==> src/rtl/uart_core_if.sv <==
// Stream-side bundle for uart_core: the TX word handshake and the RX FIFO
// read side. Signal names are seen from the UART: I_* enter it, O_* leave it.
interface uart_core_if #(
  parameter int DATA_BITS  = 8,
  parameter int FIFO_DEPTH = 16
);
  localparam int CNT_W = $clog2(FIFO_DEPTH) + 1;

  logic [DATA_BITS-1:0] I_TX_DATA;
  logic                 I_TX_VALID;
  logic                 O_TX_READY;
  logic [DATA_BITS-1:0] O_RX_DATA;
  logic                 O_RX_VALID;
  logic                 I_RX_READY;
  logic [CNT_W-1:0]     O_RX_COUNT;

  // The UART itself
  modport slave (
    input  I_TX_DATA, I_TX_VALID, I_RX_READY,
    output O_TX_READY, O_RX_DATA, O_RX_VALID, O_RX_COUNT
  );

  // The producer/consumer driving the UART
  modport master (
    output I_TX_DATA, I_TX_VALID, I_RX_READY,
    input  O_TX_READY, O_RX_DATA, O_RX_VALID, O_RX_COUNT
  );
endinterface

==> src/rtl/uart_core.sv <==
// UART core: shared 16x oversample tick, RX deserialiser feeding a
// first-word-fall-through FIFO, and an independent TX serialiser.
module uart_core #(
  parameter int CLK_DIV    = 27,
  parameter int DATA_BITS  = 8,
  parameter int PARITY     = 0,
  parameter int STOP_BITS  = 1,
  parameter int FIFO_DEPTH = 16
) (
  input  logic          I_CLK,
  input  logic          I_RSTF,
  input  logic          I_RX,
  output logic          O_TX,
  output logic          O_PARITY_ERR,
  output logic          O_FRAME_ERR,
  output logic          O_OVERRUN,
  uart_core_if.slave    bus
);
  localparam int PTR_W = $clog2(FIFO_DEPTH);
  localparam int CNT_W = PTR_W + 1;
  localparam logic [15:0] DIV_M1   = 16'(CLK_DIV - 1);
  localparam logic [3:0]  LAST_BIT = 4'(DATA_BITS - 1);
  localparam logic [3:0]  LAST_STP = 4'(STOP_BITS - 1);
  localparam logic [CNT_W-1:0] FULL_CNT = CNT_W'(FIFO_DEPTH);

  typedef enum logic [2:0] {S_IDLE, S_START, S_DATA, S_PARITY, S_STOP} state_t;

  // ---------------- tick generator ----------------
  logic [15:0] tick_cnt_q, tick_cnt_d;
  logic        tick;

  // Free-running divider; tick is the terminal count, one cycle per wrap
  always_comb begin
    tick       = (tick_cnt_q == DIV_M1);
    tick_cnt_d = tick ? 16'd0 : tick_cnt_q + 16'd1;
  end

  // Divider register
  always_ff @(posedge I_CLK or negedge I_RSTF) begin
    if (!I_RSTF) tick_cnt_q <= '0;
    else         tick_cnt_q <= tick_cnt_d;
  end

  // ---------------- RX synchroniser ----------------
  // rx_prev_q doubles as the "line has been high" flag: a start is only
  // seen on a 1->0 step, so a line stuck low after a framing error is ignored.
  logic rx_meta_q, rx_sync_q, rx_prev_q;

  // Two-flop synchroniser plus one-cycle history for edge detection
  always_ff @(posedge I_CLK or negedge I_RSTF) begin
    if (!I_RSTF) begin
      rx_meta_q <= 1'b1;
      rx_sync_q <= 1'b1;
      rx_prev_q <= 1'b1;
    end else begin
      rx_meta_q <= I_RX;
      rx_sync_q <= rx_meta_q;
      rx_prev_q <= rx_sync_q;
    end
  end

  // ---------------- RX FSM ----------------
  state_t               rx_state_q, rx_state_d;
  logic [3:0]           rx_tcnt_q, rx_tcnt_d;
  logic [3:0]           rx_bit_q, rx_bit_d;
  logic [DATA_BITS-1:0] rx_shift_q, rx_shift_d;
  logic                 rx_par_bad_q, rx_par_bad_d;
  logic                 rx_stop_bad_q, rx_stop_bad_d;
  logic                 rx_push, rx_stop_low, rx_sample;
  logic                 parity_err_q, parity_err_d;
  logic                 frame_err_q, frame_err_d;

  // RX next state: mid-start resample at tick 8, then one sample per 16 ticks
  always_comb begin
    rx_state_d    = rx_state_q;
    rx_tcnt_d     = rx_tcnt_q;
    rx_bit_d      = rx_bit_q;
    rx_shift_d    = rx_shift_q;
    rx_par_bad_d  = rx_par_bad_q;
    rx_stop_bad_d = rx_stop_bad_q;
    rx_push       = 1'b0;
    parity_err_d  = 1'b0;
    frame_err_d   = 1'b0;
    rx_stop_low   = rx_stop_bad_q | ~rx_sync_q;
    rx_sample     = tick && (rx_tcnt_q == 4'd15);
    case (rx_state_q)
      S_IDLE: begin
        if (rx_prev_q && !rx_sync_q) begin
          rx_state_d = S_START;
          rx_tcnt_d  = 4'd0;
        end
      end
      S_START: begin
        if (tick) begin
          if (rx_tcnt_q == 4'd7) begin
            rx_tcnt_d = 4'd0;
            if (!rx_sync_q) begin
              rx_state_d    = S_DATA;
              rx_bit_d      = 4'd0;
              rx_par_bad_d  = 1'b0;
              rx_stop_bad_d = 1'b0;
            end else begin
              rx_state_d = S_IDLE;
            end
          end else begin
            rx_tcnt_d = rx_tcnt_q + 4'd1;
          end
        end
      end
      S_DATA: begin
        if (tick) rx_tcnt_d = rx_tcnt_q + 4'd1;
        if (rx_sample) begin
          rx_shift_d = {rx_sync_q, rx_shift_q[DATA_BITS-1:1]};
          rx_bit_d   = rx_bit_q + 4'd1;
          if (rx_bit_q == LAST_BIT) begin
            rx_bit_d   = 4'd0;
            rx_state_d = (PARITY != 0) ? S_PARITY : S_STOP;
          end
        end
      end
      S_PARITY: begin
        if (tick) rx_tcnt_d = rx_tcnt_q + 4'd1;
        if (rx_sample) begin
          // XOR over data+parity is 1 for odd ones count
          rx_par_bad_d = (PARITY == 1) ? ~(^{rx_shift_q, rx_sync_q})
                                       :  (^{rx_shift_q, rx_sync_q});
          rx_state_d   = S_STOP;
        end
      end
      S_STOP: begin
        if (tick) rx_tcnt_d = rx_tcnt_q + 4'd1;
        if (rx_sample) begin
          if (rx_bit_q == LAST_STP) begin
            rx_bit_d   = 4'd0;
            rx_state_d = S_IDLE;
            if (rx_stop_low)       frame_err_d  = 1'b1;
            else if (rx_par_bad_q) parity_err_d = 1'b1;
            else                   rx_push      = 1'b1;
          end else begin
            rx_stop_bad_d = rx_stop_low;
            rx_bit_d      = rx_bit_q + 4'd1;
          end
        end
      end
      default: rx_state_d = S_IDLE;
    endcase
  end

  // RX state registers and registered error pulses
  always_ff @(posedge I_CLK or negedge I_RSTF) begin
    if (!I_RSTF) begin
      rx_state_q    <= S_IDLE;
      rx_tcnt_q     <= '0;
      rx_bit_q      <= '0;
      rx_shift_q    <= '0;
      rx_par_bad_q  <= 1'b0;
      rx_stop_bad_q <= 1'b0;
      parity_err_q  <= 1'b0;
      frame_err_q   <= 1'b0;
    end else begin
      rx_state_q    <= rx_state_d;
      rx_tcnt_q     <= rx_tcnt_d;
      rx_bit_q      <= rx_bit_d;
      rx_shift_q    <= rx_shift_d;
      rx_par_bad_q  <= rx_par_bad_d;
      rx_stop_bad_q <= rx_stop_bad_d;
      parity_err_q  <= parity_err_d;
      frame_err_q   <= frame_err_d;
    end
  end

  // ---------------- RX FIFO ----------------
  logic [DATA_BITS-1:0] fifo_mem_q [FIFO_DEPTH];
  logic [PTR_W-1:0]     wr_ptr_q, wr_ptr_d, rd_ptr_q, rd_ptr_d;
  logic [CNT_W-1:0]     count_q, count_d;
  logic                 overrun_q, overrun_d;
  logic                 fifo_full, push_ok, pop;

  // Fullness is judged before the same-cycle pop, so a push into a full
  // FIFO is dropped even if the consumer frees a slot in that cycle.
  always_comb begin
    fifo_full = (count_q == FULL_CNT);
    push_ok   = rx_push && !fifo_full;
    overrun_d = rx_push && fifo_full;
    pop       = (count_q != '0) && bus.I_RX_READY;
    wr_ptr_d  = wr_ptr_q + PTR_W'(push_ok);
    rd_ptr_d  = rd_ptr_q + PTR_W'(pop);
    count_d   = count_q + CNT_W'(push_ok) - CNT_W'(pop);
  end

  // FIFO pointers, occupancy and overrun pulse
  always_ff @(posedge I_CLK or negedge I_RSTF) begin
    if (!I_RSTF) begin
      wr_ptr_q  <= '0;
      rd_ptr_q  <= '0;
      count_q   <= '0;
      overrun_q <= 1'b0;
    end else begin
      wr_ptr_q  <= wr_ptr_d;
      rd_ptr_q  <= rd_ptr_d;
      count_q   <= count_d;
      overrun_q <= overrun_d;
    end
  end

  // FIFO storage; contents need no reset since count gates visibility
  always_ff @(posedge I_CLK) begin
    if (push_ok) fifo_mem_q[wr_ptr_q] <= rx_shift_q;
  end

  assign bus.O_RX_DATA  = fifo_mem_q[rd_ptr_q];
  assign bus.O_RX_VALID = (count_q != '0);
  assign bus.O_RX_COUNT = count_q;
  assign O_PARITY_ERR   = parity_err_q;
  assign O_FRAME_ERR    = frame_err_q;
  assign O_OVERRUN      = overrun_q;

  // ---------------- TX FSM ----------------
  state_t               tx_state_q, tx_state_d;
  logic [3:0]           tx_tcnt_q, tx_tcnt_d;
  logic [3:0]           tx_bit_q, tx_bit_d;
  logic [DATA_BITS-1:0] tx_shift_q, tx_shift_d;
  logic                 tx_par_q, tx_par_d;
  logic                 tx_q, tx_d;
  logic                 tx_ready_q, tx_ready_d;
  logic                 tx_bit_end;

  // TX next state: each line level is held for 16 ticks of the shared divider
  always_comb begin
    tx_state_d = tx_state_q;
    tx_tcnt_d  = tx_tcnt_q;
    tx_bit_d   = tx_bit_q;
    tx_shift_d = tx_shift_q;
    tx_par_d   = tx_par_q;
    tx_d       = tx_q;
    tx_ready_d = tx_ready_q;
    tx_bit_end = tick && (tx_tcnt_q == 4'd15);
    if (tx_state_q != S_IDLE && tick) tx_tcnt_d = tx_tcnt_q + 4'd1;
    case (tx_state_q)
      S_IDLE: begin
        if (bus.I_TX_VALID && tx_ready_q) begin
          tx_shift_d = bus.I_TX_DATA;
          tx_par_d   = (PARITY == 1) ? ~(^bus.I_TX_DATA) : (^bus.I_TX_DATA);
          tx_state_d = S_START;
          tx_tcnt_d  = 4'd0;
          tx_bit_d   = 4'd0;
          tx_d       = 1'b0;
          tx_ready_d = 1'b0;
        end
      end
      S_START: begin
        if (tx_bit_end) begin
          tx_state_d = S_DATA;
          tx_d       = tx_shift_q[0];
          tx_shift_d = tx_shift_q >> 1;
        end
      end
      S_DATA: begin
        if (tx_bit_end) begin
          if (tx_bit_q == LAST_BIT) begin
            tx_bit_d = 4'd0;
            if (PARITY != 0) begin
              tx_state_d = S_PARITY;
              tx_d       = tx_par_q;
            end else begin
              tx_state_d = S_STOP;
              tx_d       = 1'b1;
            end
          end else begin
            tx_bit_d   = tx_bit_q + 4'd1;
            tx_d       = tx_shift_q[0];
            tx_shift_d = tx_shift_q >> 1;
          end
        end
      end
      S_PARITY: begin
        if (tx_bit_end) begin
          tx_state_d = S_STOP;
          tx_d       = 1'b1;
        end
      end
      S_STOP: begin
        if (tx_bit_end) begin
          if (tx_bit_q == LAST_STP) begin
            tx_state_d = S_IDLE;
            tx_bit_d   = 4'd0;
            tx_ready_d = 1'b1;
          end else begin
            tx_bit_d = tx_bit_q + 4'd1;
          end
        end
      end
      default: begin
        tx_state_d = S_IDLE;
        tx_d       = 1'b1;
        tx_ready_d = 1'b1;
      end
    endcase
  end

  // TX state registers; line and ready are registered outputs
  always_ff @(posedge I_CLK or negedge I_RSTF) begin
    if (!I_RSTF) begin
      tx_state_q <= S_IDLE;
      tx_tcnt_q  <= '0;
      tx_bit_q   <= '0;
      tx_shift_q <= '0;
      tx_par_q   <= 1'b0;
      tx_q       <= 1'b1;
      tx_ready_q <= 1'b1;
    end else begin
      tx_state_q <= tx_state_d;
      tx_tcnt_q  <= tx_tcnt_d;
      tx_bit_q   <= tx_bit_d;
      tx_shift_q <= tx_shift_d;
      tx_par_q   <= tx_par_d;
      tx_q       <= tx_d;
      tx_ready_q <= tx_ready_d;
    end
  end

  assign O_TX           = tx_q;
  assign bus.O_TX_READY = tx_ready_q;

endmodule

==> src/flat_wrapper.sv <==
// flat-port wrapper written by rule: the top's interface ports become plain ports
module uart_core_flat 
#(
  parameter int CLK_DIV    = 27,
  parameter int DATA_BITS  = 8,
  parameter int PARITY     = 0,
  parameter int STOP_BITS  = 1,
  parameter int FIFO_DEPTH = 16
)
  (I_CLK, I_RSTF, I_RX, O_TX, O_PARITY_ERR, O_FRAME_ERR, O_OVERRUN, bus_I_TX_DATA, bus_I_TX_VALID, bus_I_RX_READY, bus_O_TX_READY, bus_O_RX_DATA, bus_O_RX_VALID, bus_O_RX_COUNT);
  uart_core_if #(.DATA_BITS(DATA_BITS), .FIFO_DEPTH(FIFO_DEPTH)) bus_i ();
  input  logic I_CLK;
  input  logic I_RSTF;
  input  logic I_RX;
  output logic O_TX;
  output logic O_PARITY_ERR;
  output logic O_FRAME_ERR;
  output logic O_OVERRUN;
  input wire logic [$bits(bus_i.I_TX_DATA)-1:0] bus_I_TX_DATA;
  input wire logic [$bits(bus_i.I_TX_VALID)-1:0] bus_I_TX_VALID;
  input wire logic [$bits(bus_i.I_RX_READY)-1:0] bus_I_RX_READY;
  output wire logic [$bits(bus_i.O_TX_READY)-1:0] bus_O_TX_READY;
  output wire logic [$bits(bus_i.O_RX_DATA)-1:0] bus_O_RX_DATA;
  output wire logic [$bits(bus_i.O_RX_VALID)-1:0] bus_O_RX_VALID;
  output wire logic [$bits(bus_i.O_RX_COUNT)-1:0] bus_O_RX_COUNT;
  assign bus_i.I_TX_DATA = bus_I_TX_DATA;
  assign bus_i.I_TX_VALID = bus_I_TX_VALID;
  assign bus_i.I_RX_READY = bus_I_RX_READY;
  assign bus_O_TX_READY = bus_i.O_TX_READY;
  assign bus_O_RX_DATA = bus_i.O_RX_DATA;
  assign bus_O_RX_VALID = bus_i.O_RX_VALID;
  assign bus_O_RX_COUNT = bus_i.O_RX_COUNT;
  uart_core #(.CLK_DIV(CLK_DIV), .DATA_BITS(DATA_BITS), .PARITY(PARITY), .STOP_BITS(STOP_BITS), .FIFO_DEPTH(FIFO_DEPTH)) u_core (.I_CLK(I_CLK), .I_RSTF(I_RSTF), .I_RX(I_RX), .O_TX(O_TX), .O_PARITY_ERR(O_PARITY_ERR), .O_FRAME_ERR(O_FRAME_ERR), .O_OVERRUN(O_OVERRUN), .bus(bus_i));
endmodule
==> config.mk <==
export PLATFORM = ihp-sg13g2
export DESIGN_NAME = uart_core_flat
export DESIGN_NICKNAME = d
export VERILOG_FILES = /design/src/rtl/uart_core_if.sv /design/src/rtl/uart_core.sv /design/src/flat_wrapper.sv
export SDC_FILE = /design/constraint.sdc
export NUM_CORES = 1
export LEC_CHECK = 0
export ABC_AREA = 0
export BUFFER_PORTS_ARGS = -buffer_cell sg13g2_buf_2
export CAP_MARGIN = 30
export CELL_PAD_IN_SITES_DETAIL_PLACEMENT = 0
export CELL_PAD_IN_SITES_GLOBAL_PLACEMENT = 1
export CORE_MARGIN = 18
export CORE_UTILIZATION = 56
export DETAILED_ROUTE_END_ITERATION = 7
export PLACE_DENSITY_LB_ADDON = 0.1
export SYNTH_ARGS = -nofsm -noshare
export SYNTH_HDL_FRONTEND = slang
export SYNTH_SLANG_ARGS = --single-unit
==> constraint.sdc <==
create_clock -name I_CLK -period 4.1 [get_ports I_CLK]
set_input_delay 0.41 -clock I_CLK [delete_from_list [all_inputs] [get_ports I_CLK]]
set_output_delay 0.41 -clock I_CLK [all_outputs]
set_load 0.01 [all_outputs]
==> results of run 1 <==
==> registers in the layout, summed over array words and instances (netlist names), 5 cells and up <==
| name | count |
|---|---|
| u_core.tick_cnt_q | 16 |
| u_core.fifo_mem_q | 128 |
| u_core.rx_shift_q | 8 |
| u_core.tx_shift_q | 8 |
| u_core.bus.O_RX_COUNT | 5 |
==> layout by cell type, fill, tap and decap left out, types with 18 or more instances in the layout <==
| master | Yosys | routed |
|---|---|---|
| mux4_1 | 40 | 40 |
| buf_2 | 15 | 31 |
| nand3_1 | 23 | 23 |
| a21oi_1 | 26 | 26 |
| mux2_1 | 151 | 151 |
| xnor2_1 | 24 | 24 |
| nor2_1 | 32 | 32 |
| nand2_1 | 42 | 42 |
| o21ai_1 | 40 | 40 |
| dfrbpq_1 | 205 | 205 |
| nand2b_1 | 18 | 18 |
| buf_16 | 0 | 28 |
| nor4_1 | 22 | 22 |
| tiehi | 1 | 128 |
| buf_1 | 52 | 64 |
==> metal layers <==
layer	track usage (%)	vias to the layer above	wire length (um)	part of all wire [%]
Metal1	-	3384	-	-
Metal2	22.5	3015	17100	56
Metal3	12.3	134	12500	41
Metal4	0.258	2	918	3.0
Metal5	0	-	10	0.033
==> logic make-up after synthesis <==
group | Yosys count | share of synthesized area, %
AOI/OAI and AO/OA | 77 | 3.97
xor gates and xnor gates | 33 | 2.56
buffers and inverters | 107 | 5.37
DFF | 205 | 53.8
muxes | 191 | 22.8
other | 1 | 0.0389
and+or+nand+nor | 223 | 11.5
==> cell type report <==
cell class	instances	area, um^2
fillers	1542	12300
flip-flops and latches	205	10000
multi-input cells	524	7630
clock buffers	34	1410
tie cells	128	929
repair buffers	95	746
inverters	16	87.1
==> cell usage after synthesis, types with 16 or more instances <==
library cell	n
dfrbpq_1	205
nand2_1	42
mux4_1	40
a21oi_1	26
buf_1	52
nor4_1	22
buf_4	18
o21ai_1	40
nor2_1	32
nand3_1	23
inv_1	16
nand2b_1	18
mux2_1	151
xnor2_1	24
==> power by group through the flow <==
stage | Combinational [mW] | Sequential, mW | Clock [mW]
2_1_floorplan | 0.653 | 2.78 | 0
3_3_place_gp | 0.725 | 2.80 | 0
3_5_place_dp | 0.733 | 2.81 | 0
4_1_cts | 0.734 | 2.78 | 1.68
5_1_grt | 0.772 | 2.79 | 1.74
6_report | 0.737 | 2.78 | 1.66
==> worst max-delay path, stage by stage (launching register included) <==
cell and delay, ns:
dfrbpq_1 0.18, buf_1 0.23, buf_1 0.30, buf_1 0.34, mux4_1 0.31, mux4_1 0.21, buf_2 0.10
==> stage by stage <==
step | hold WS (ns) | instances | cell area, um^2
final | 0.194 | 1002 | 20800
after global routing | 0.195 | 1002 | 20800
after CTS | 0.196 | 1002 | 20800
after detailed placement | 0.189 | 968 | 19400
after global placement | 0.187 | 968 | 19400
after floorplan | 0.184 | 964 | 19600
==> worst min path at each step <==
stage	end	slack [ns]	cells after the start
after floorplan	u_core.rx_sync_q$_DFF_PN1_	0.18	0
after global placement	u_core.rx_sync_q$_DFF_PN1_	0.19	0
after CTS	u_core.rx_sync_q$_DFF_PN1_	0.20	0
final	u_core.rx_sync_q$_DFF_PN1_	0.19	0
after global routing	u_core.rx_meta_q$_DFF_PN1_	0.20	2
after detailed placement	u_core.rx_sync_q$_DFF_PN1_	0.19	0
==> reports/results.ini, run 1 <==
[clock_network]
post_cts_resized = 0
cts_sinks = 205
cts_max_level = 2
clk_pin_slew_ns = 0.03
max-clock-path-buffers = 3
cts_hold_buffers = 0
cts_root_buffer = buf_8
cts_tree = done
clk_latency_ns = 0.30
cts_setup_buffers = 0
numCtsBuffers = 31

[sta]
report.final.hold_viol_count = 0
worst_slack_ns = 1.71
drv_fanout = 0
max_slew_margin_pct = 63.5
slew_viol_final = 0
rsz0062_at_grt = no
fin_crit_ns = 2.39
setup-violations-final = 0
fmax_mhz = 419
fin_crit_sh_pct = 58.2
worstMarginPinSlew_ns = 0.916
fin_tns_setup_ns = 0
skew_ns = 0.0106

[floorplanning]
rows = 48
fp.dieArea_um2 = 47800
die_y_um = 219
ios = 32
initial_core_util_pct = 56.4
core-area_um2 = 33100
die_w_um = 219
taps = 0

[power]
power_frac_seq_pct = 53.7
total_power_mw = 5.18
comb_power_share_pct = 14.2
p_sw_mw = 0.860
p_sw_share_pct = 16.6
irDropWorstVdd_mv = 1.86
pwr-share-clk_pct = 32.1
intPower_mw = 4.32
leakage_nw = 903
powerDensity_nw_per_um2 = 249

[grt]
antenna_found_initial = 0
track_usage_pct = 8.48
grt_pass1_vias = 6847
grt_overflow = 0
grt_max_degree = 9
grt_pass1_wl_um = 47800

[routing]
drtPass1Iterations = 4
totalWireLength_um = 30500
ant_nets = 0
viasPerCell = 6.52
drc_errors = 0
vias = 6535
drtIter0Drc = 303
wl_per_cell_um = 30.5

[flow_run]
maxCapViolations = 0

[synthesis]
ys_warn_count = 1
ys.flop_type = dfrbpq_1
yosysTopAreaCellShare_pct = 53.8
syn_area_um2 = 18700
yosysTopAreaCell = dfrbpq_1
yosysSeqAreaShare_pct = 53.8
synth_area_leaders = dfrbpq_1 54%, mux2_1 15%, mux4_1 8.2%
netlist_instances = 837
synth.distinct_cells = 35
ys_seq_elements = 205
avgSynthCellArea_um2 = 22.3

[placement]
io_buffer_count = 31
pre_cts_slack_ns = 1.89
globalplace.congestion = 0.455
dp_hpwl_um = 22600

[min_path]
worstHoldStart = u_core.rx_meta_q$_DFF_PN1_
hold_path_class = reg2reg

[setup_path]
reg2reg_depth = 5
start_kind = flop
cp_max_fo = 8
rr_endpoint = u_core.rx_shift_q[5]$_DFFE_PN0P_
r2r-start = u_core.tick_cnt_q[0]$_DFF_PN0_
criticalPathCategory = reg2out
required_ns = 3.69
crit_path_end = bus_O_RX_DATA[6]
arrival_ns = 1.98
rrSetupSlack_ns = 1.93
worstSetupEndpointType = output pin
cp-startpoint = u_core.rd_ptr_q[2]$_DFF_PN0_

[final_layout]
post-route-util_pct = 63.0
antenna_cells = 0
fin_nets = 1014
area_growth_pct = 11.6
layout-drive-gt1-share_pct = 7.68

[outcome]
status = completed

Power figures use the tool's default switching activity.
==> inputs of run 2 (changes only) <==
--- a/config.mk
+++ b/config.mk
@@ -11,7 +11,7 @@
 export CELL_PAD_IN_SITES_DETAIL_PLACEMENT = 0
 export CELL_PAD_IN_SITES_GLOBAL_PLACEMENT = 1
 export CORE_MARGIN = 18
-export CORE_UTILIZATION = 56
+export CORE_UTILIZATION = 47
 export DETAILED_ROUTE_END_ITERATION = 7
 export PLACE_DENSITY_LB_ADDON = 0.1
 export SYNTH_ARGS = -nofsm -noshare
==> constraint.sdc (replaced) <==
create_clock -name I_CLK -period 2.13 [get_ports I_CLK]
set_input_delay 0.213 -clock I_CLK [delete_from_list [all_inputs] [get_ports I_CLK]]
set_output_delay 0.213 -clock I_CLK [all_outputs]
set_load 0.01 [all_outputs]
==> run 2 against run 1 <==
  * Combinational power increased by 90%
  * Final cell count increased by 1.3%
  * Critical endpoint is now u_core.fifo_mem_q[4][3]$_DFFE_PP_
  * Total power increased by 93%
  * Non-clock buffer count increased by 13
  * Clock skew increased by 0.0037 ns
  * Sequential share of layout area decreased by 0.26 points
  * Count of clock-buffer cells in the layout unchanged
==> reports/results.ini, run 2 (same netlist as run 1, synthesis figures left out) <==
[clock_network]
cts_setup_buffers = 0  ; unchanged
numCtsBuffers = 31  ; unchanged
clk_latency_ns = 0.30  ; about the same
cts_max_level = 2  ; unchanged
cts_root_buffer = buf_8
cts_tree = done
clk_pin_slew_ns = 0.03  ; about the same
post_cts_resized = 0  ; unchanged
cts_sinks = 205  ; unchanged
max-clock-path-buffers = 3  ; unchanged

[sta]
skew_ns = 0.0144  ; +0.00372 ns
max_slew_margin_pct = 81.4  ; +18 points
worstMarginPinSlew_ns = 0.465  ; -0.451 ns
worst_slack_ns = 0.168  ; -1.55 ns
drv_fanout = 0  ; unchanged
rsz0062_at_grt = yes
fmax_mhz = 510
slew_viol_final = 0  ; unchanged
whs_ns = 0.100  ; -0.0938 ns
report.final.hold_viol_count = 0  ; unchanged
fin_crit_ns = 1.96
setup-violations-final = 0  ; unchanged
fin_crit_sh_pct = 92.1

[final_layout]
largest_reg_flops = 128  ; unchanged
final_common_cell = dfrbpq_1
top_register = u_core.fifo_mem_q
antenna_cells = 0  ; unchanged
fin_nets = 1027  ; +1.3%
final_cell_mix = 205 x dfrbpq_1, 151 x mux2_1, 128 x tiehi
layout-drive-gt1-share_pct = 8.18  ; +0.49 points
top_regs = u_core.fifo_mem_q x128, u_core.tick_cnt_q x16
area_growth_pct = 12.2

[floorplanning]
fp.dieArea_um2 = 55400  ; +16%
core-area_um2 = 39100  ; +18%
initial_core_util_pct = 47.8  ; -8.6 points
die_w_um = 235  ; +7.6%
die_y_um = 235  ; +7.6%
taps = 0  ; unchanged
ios = 32  ; unchanged
rows = 52  ; +8.3%

[routing]
totalWireLength_um = 31900  ; +4.4%
vias = 6622  ; +1.3%
wl_metal3_um = 13400  ; +7.3%
routedLengthmetal2_um = 17600  ; +2.9%
viasPerCell = 6.52  ; about the same
wl_per_cell_um = 31.4  ; +3.1%
drtPass1Iterations = 4  ; unchanged
ant_nets = 0  ; unchanged
route.metal4.wl_um = 860  ; -6.3%
drc_errors = 0  ; unchanged
drtIter0Drc = 461  ; +52%

[flow_run]
maxCapViolations = 0  ; unchanged

[setup_path]
rrSetupSlack_ns = 0.17  ; -1.76 ns
worstSetupEndpointType = flop
start_kind = flop
arrival_ns = 2.14  ; +0.16 ns
crit_chain = nor4_1 > nand2_2 > or2_1 > nor3_2 > buf_1 > nand2_1 > mux2_1
cp_max_fo = 8  ; unchanged
required_ns = 2.31  ; -1.38 ns
slowest_stage = nand2_1
max_stage_delay_ns = 0.39  ; +0.05 ns
criticalPathCategory = reg2reg

[min_path]
hold_path_class = in2reg

[placement]
io_buffer_count = 31  ; unchanged
globalplace.congestion = 0.449  ; -1.4%
pre_cts_slack_ns = 0.166  ; -1.72 ns
dp_hpwl_um = 24000  ; +6.3%

[outcome]
status = completed

[power]
leakage_nw = 1270  ; +40%
irDropWorstVdd_mv = 5.63  ; +200%
total_power_mw = 9.99  ; +93%
powerDensity_nw_per_um2 = 477  ; +92%

[grt]
grt_pass1_vias = 6976  ; +1.9%
track_usage_pct = 7.69  ; -0.79 points
antenna_found_initial = 0  ; unchanged
grt_pass1_wl_um = 49800  ; +4.0%
grt_overflow = 0  ; unchanged
grt_max_degree = 9  ; unchanged

run 2: through the flow:
step                      setup TNS, ns  area, um^2  utilization (%)  std cells
after floorplan                       0       19600                -        964
after global placement                0       19500             50.0        980
after detailed placement              0       19500             50.0        980
after CTS                             0       20900             53.6       1014
after global routing            -0.0921       21000             53.7       1015
final                                 0       21000             53.7       1015
run 2: where the power goes:
| group | switching [mW] | total (mW) | internal [mW] |
|---|---|---|---|
| clock | 1.10 | 3.20 | 2.10 |
| combinational | 0.475 | 1.40 | 0.929 |
| sequential | 0.0900 | 5.38 | 5.29 |
run 2: layout make-up:
| class | count | area [um^2] |
|---|---|---|
| flip-flops and latches | 205 | 10000 |
| multi-input cells | 524 | 7630 |
| clock buffers | 34 | 1410 |
| inverters | 16 | 87.1 |
| tie cells | 128 | 929 |
| fillers | 2024 | 18100 |
| repair buffers | 108 | 860 |
run 2: final timing paths:
check | start | endpoint | cells past startpoint
min | bus_I_TX_DATA[7] | u_core.tx_shift_q[7]$_DFFE_PN0P_ | 3
max reg2reg | u_core.tick_cnt_q[14]$_DFF_PN0_ | u_core.fifo_mem_q[4][3]$_DFFE_PP_ | 7
max | u_core.tick_cnt_q[14]$_DFF_PN0_ | u_core.fifo_mem_q[4][3]$_DFFE_PP_ | 7
min in group asynchronous | I_RSTF | u_core.O_PARITY_ERR$_DFF_PN0_ | 1
min reg2reg | u_core.rx_meta_q$_DFF_PN1_ | u_core.rx_sync_q$_DFF_PN1_ | 0
max in group asynchronous | I_RSTF | u_core.tx_bit_q[2]$_DFFE_PN0P_ | 3
run 2: critical path, delay by kind of cell, from the launching register on:
kind          cells  cell delay (ns)
mux               1             0.23
simple gates      5             1.23
buf+inv           1             0.19
flops             1             0.20
run 2: routing by layer:
metal   track usage (%)  up-vias  share of wire (%)
Metal5                0        -                  0
Metal4            0.220        0                2.7
Metal3             11.6      124                 42
Metal2             19.8     3086                 55
Metal1                -     3412                  -
run 2: timing repair:
item                                    in CTS  in global routing
endpoints found under the setup margin       0                  8
hold buffers                                 0                  1
hold endpoints to repair                     0                  1
==> inputs of run 3 (changes only) <==
--- a/config.mk
+++ b/config.mk
@@ -13,6 +13,7 @@
 export CORE_MARGIN = 18
 export CORE_UTILIZATION = 47
 export DETAILED_ROUTE_END_ITERATION = 7
+export HOLD_SLACK_MARGIN = 0.15
 export PLACE_DENSITY_LB_ADDON = 0.1
 export SYNTH_ARGS = -nofsm -noshare
 export SYNTH_HDL_FRONTEND = slang
==> constraint.sdc (replaced) <==
create_clock -name I_CLK -period 2.13 [get_ports I_CLK]
set_input_delay 0.426 -clock I_CLK [delete_from_list [all_inputs] [get_ports I_CLK]]
set_output_delay 0.426 -clock I_CLK [all_outputs]
set_load 0.01 [all_outputs]
==> run 3 against run 2 <==
  * Critical path depth down 2
  * Count of clock-buffer cells in the layout stayed put
  * First-iteration DRC count shrank 23%
  * Design area up 0.16%
  * Sequential share of layout area fell by 0.079 points
  * Sequential power about the same
  * Final cell count shrank 0.39%
  * Utilization rose by 0.088 points
  * Clock power about the same
  * Clock skew is 0.0043 ns higher
  * Via count down 1.3%
  * Setup slack got worse by 0.051 ns
  * Critical path type is now reg2out
==> reports/results.ini, run 3 (same netlist as run 1, synthesis figures left out) <==
[outcome]
status = completed

[routing]
wl_per_cell_um = 32.2  ; +2.4%
drc_errors = 0  ; unchanged
totalWireLength_um = 32500  ; +2.0%
drtIter0Drc = 355  ; -23%
ant_nets = 0  ; unchanged
vias = 6539  ; -1.3%
viasPerCell = 6.47  ; -0.86%
drtPass1Iterations = 4  ; unchanged

[grt]
track_usage_pct = 7.77  ; +0.084 points
use_metal2_pct = 20.4  ; +0.59 points
grt_pass1_vias = 6916  ; -0.86%
grt_pass1_wl_um = 50000  ; +0.46%
use_metal4_pct = 0.102  ; -0.12 points
grt_overflow = 0  ; unchanged
grt_util_metal3_pct = 11.6  ; -0.074 points
grt_max_degree = 9  ; unchanged
gr-max-usage-layer = Metal2
antenna_found_initial = 0  ; unchanged

[power]
leakage_nw = 1270  ; about the same
powerDensity_nw_per_um2 = 479  ; +0.49%
total_power_mw = 10.1  ; +0.66%
irDropWorstVdd_mv = 15.3  ; +170%

[floorplanning]
taps = 0  ; unchanged
die_y_um = 235  ; unchanged
ios = 32  ; unchanged
initial_core_util_pct = 47.8  ; unchanged
rows = 52  ; unchanged
fp.dieArea_um2 = 55400  ; unchanged
die_w_um = 235  ; unchanged
core-area_um2 = 39100  ; unchanged

[final_layout]
final_common_cell = dfrbpq_1
layout-drive-gt1-share_pct = 8.61  ; +0.43 points
top_register = u_core.fifo_mem_q
area_growth_pct = 12.4
fin_cells = 1011  ; -0.39%
final_area_um2 = 21000  ; +0.16%
multi_input_area_um2 = 7630  ; about the same
nFillCells = 2018  ; -0.30%
largest_reg_flops = 128  ; unchanged
fin_nets = 1023  ; -0.39%
antenna_cells = 0  ; unchanged
regArea_um2 = 10000  ; unchanged
final_cell_mix = 205 x dfrbpq_1, 151 x mux2_1, 128 x tiehi
top_regs = u_core.fifo_mem_q x128, u_core.tick_cnt_q x16
post-route-util_pct = 53.7  ; +0.088 points

[setup_path]
arrival_ns = 1.59  ; -0.55 ns
required_ns = 1.70  ; -0.61 ns
r2r-start = u_core.tick_cnt_q[14]$_DFF_PN0_
path_buf_inv = 3  ; +2
max_stage_delay_ns = 0.35  ; -0.04 ns
cp_max_fo = 8  ; unchanged
crit_chain = buf_8 > buf_1 > mux4_1 > mux4_1 > buf_2
slowest_stage = dfrbpq_1
worstSetupEndpointType = output pin
start_kind = flop
path_delay_family = multiplexers
rr_endpoint = u_core.fifo_mem_q[2][2]$_DFFE_PP_
rrSetupSlack_ns = 0.14  ; -0.03 ns
reg2reg_depth = 7  ; unchanged
criticalPathCategory = reg2out
path_common_cell = mux4_1

[min_path]
worstHoldStart = u_core.rx_meta_q$_DFF_PN1_
hold_path_class = reg2reg
whs_endpoint = u_core.rx_sync_q$_DFF_PN1_
holdPathStages = 0  ; -3

[sta]
fin_crit_ns = 2.01  ; +0.0506 ns
report.final.hold_viol_count = 0  ; unchanged
fmax_mhz = 497  ; -2.5%
drv_fanout = 0  ; unchanged
worstMarginPinSlew_ns = 0.481  ; +0.0156 ns
slew_viol_final = 0  ; unchanged
rsz0062_at_grt = yes
max_slew_margin_pct = 80.8  ; -0.62 points
fin_crit_sh_pct = 94.5  ; +2.4 points
setup-violations-final = 0  ; unchanged
skew_ns = 0.0187  ; +0.00430 ns

[placement]
globalplace.congestion = 0.447  ; -0.31%
placed_cells = 977  ; -0.31%
io_buffer_count = 31  ; unchanged
dp_hpwl_um = 24600  ; +2.7%
dpl-instance-area_um2 = 19600  ; +0.24%

[clock_network]
clk_latency_ns = 0.31  ; about the same
cts_sinks = 205  ; unchanged
cts_tree = done
max-clock-path-buffers = 3  ; unchanged
cts_root_buffer = buf_8
cts_max_level = 2  ; unchanged
numCtsBuffers = 31  ; unchanged
clk_pin_slew_ns = 0.03  ; about the same
cts_setup_buffers = 0  ; unchanged

[flow_run]
maxCapViolations = 0  ; unchanged

## run 3: how the worst max path moves through the flow
stage,from,cells past startpoint,to
2_1_floorplan,u_core.rd_ptr_q[2]$_DFF_PN0_,4,bus_O_RX_DATA[0]
3_3_place_gp,u_core.tick_cnt_q[14]$_DFF_PN0_,7,u_core.fifo_mem_q[6][2]$_DFFE_PP_
3_5_place_dp,u_core.tick_cnt_q[14]$_DFF_PN0_,7,u_core.fifo_mem_q[6][6]$_DFFE_PP_
4_1_cts,u_core.rd_ptr_q[0]$_DFF_PN0_,5,bus_O_RX_DATA[4]
5_1_grt,u_core.tick_cnt_q[11]$_DFF_PN0_,7,u_core.fifo_mem_q[2][4]$_DFFE_PP_
6_report,u_core.rd_ptr_q[0]$_DFF_PN0_,5,bus_O_RX_DATA[4]
## run 3: metrics by stage
stage	setup WS [ns]	hold WS [ns]	TNS [ns]
2_1_floorplan	0.457	0.184	0
3_5_place_dp	0.147	0.186	0
6_report	0.117	0.193	0
5_1_grt	-0.00822	0.199	-0.0232
4_1_cts	0.0816	0.193	0
3_3_place_gp	0.193	0.184	0
## run 3: layout make-up
type                       count  share of cell area, %
multi-input combinational    524                   36.4
tie                          128                   4.43
inverter                      16                  0.415
clock buffer                  34                   6.72
sequential                   205                   47.8
timing repair buffer         104                   4.24
## run 3: worst register-to-register path, stage delays in order, from the launching register on
cell	delay (ns)
dfrbpq_1	0.19
nor4_1	0.25
nand2_2	0.16
or2_1	0.17
nor3_2	0.26
buf_1	0.21
nand2_1	0.39
mux2_1	0.23
## run 3: power by group
part	switching (mW)	total (mW)	internal [mW]
Combinational	0.495	1.47	0.971
Sequential	0.0896	5.38	5.29
Clock	1.10	3.21	2.10
Total	1.69	10.1	8.37
## run 3: repair_timing
item	4_1_cts	5_1_grt
resized for setup	0	1
setup endpoints to repair	0	8
hold buffers	0	0
## run 3: per-layer routing
layer	part of all wire (%)	wire [um]	vias up
Metal2	57	18600	3047
Metal1	-	-	3402
Metal3	41	13400	88
Metal5	0.074	24	-
Metal4	1.4	469	2
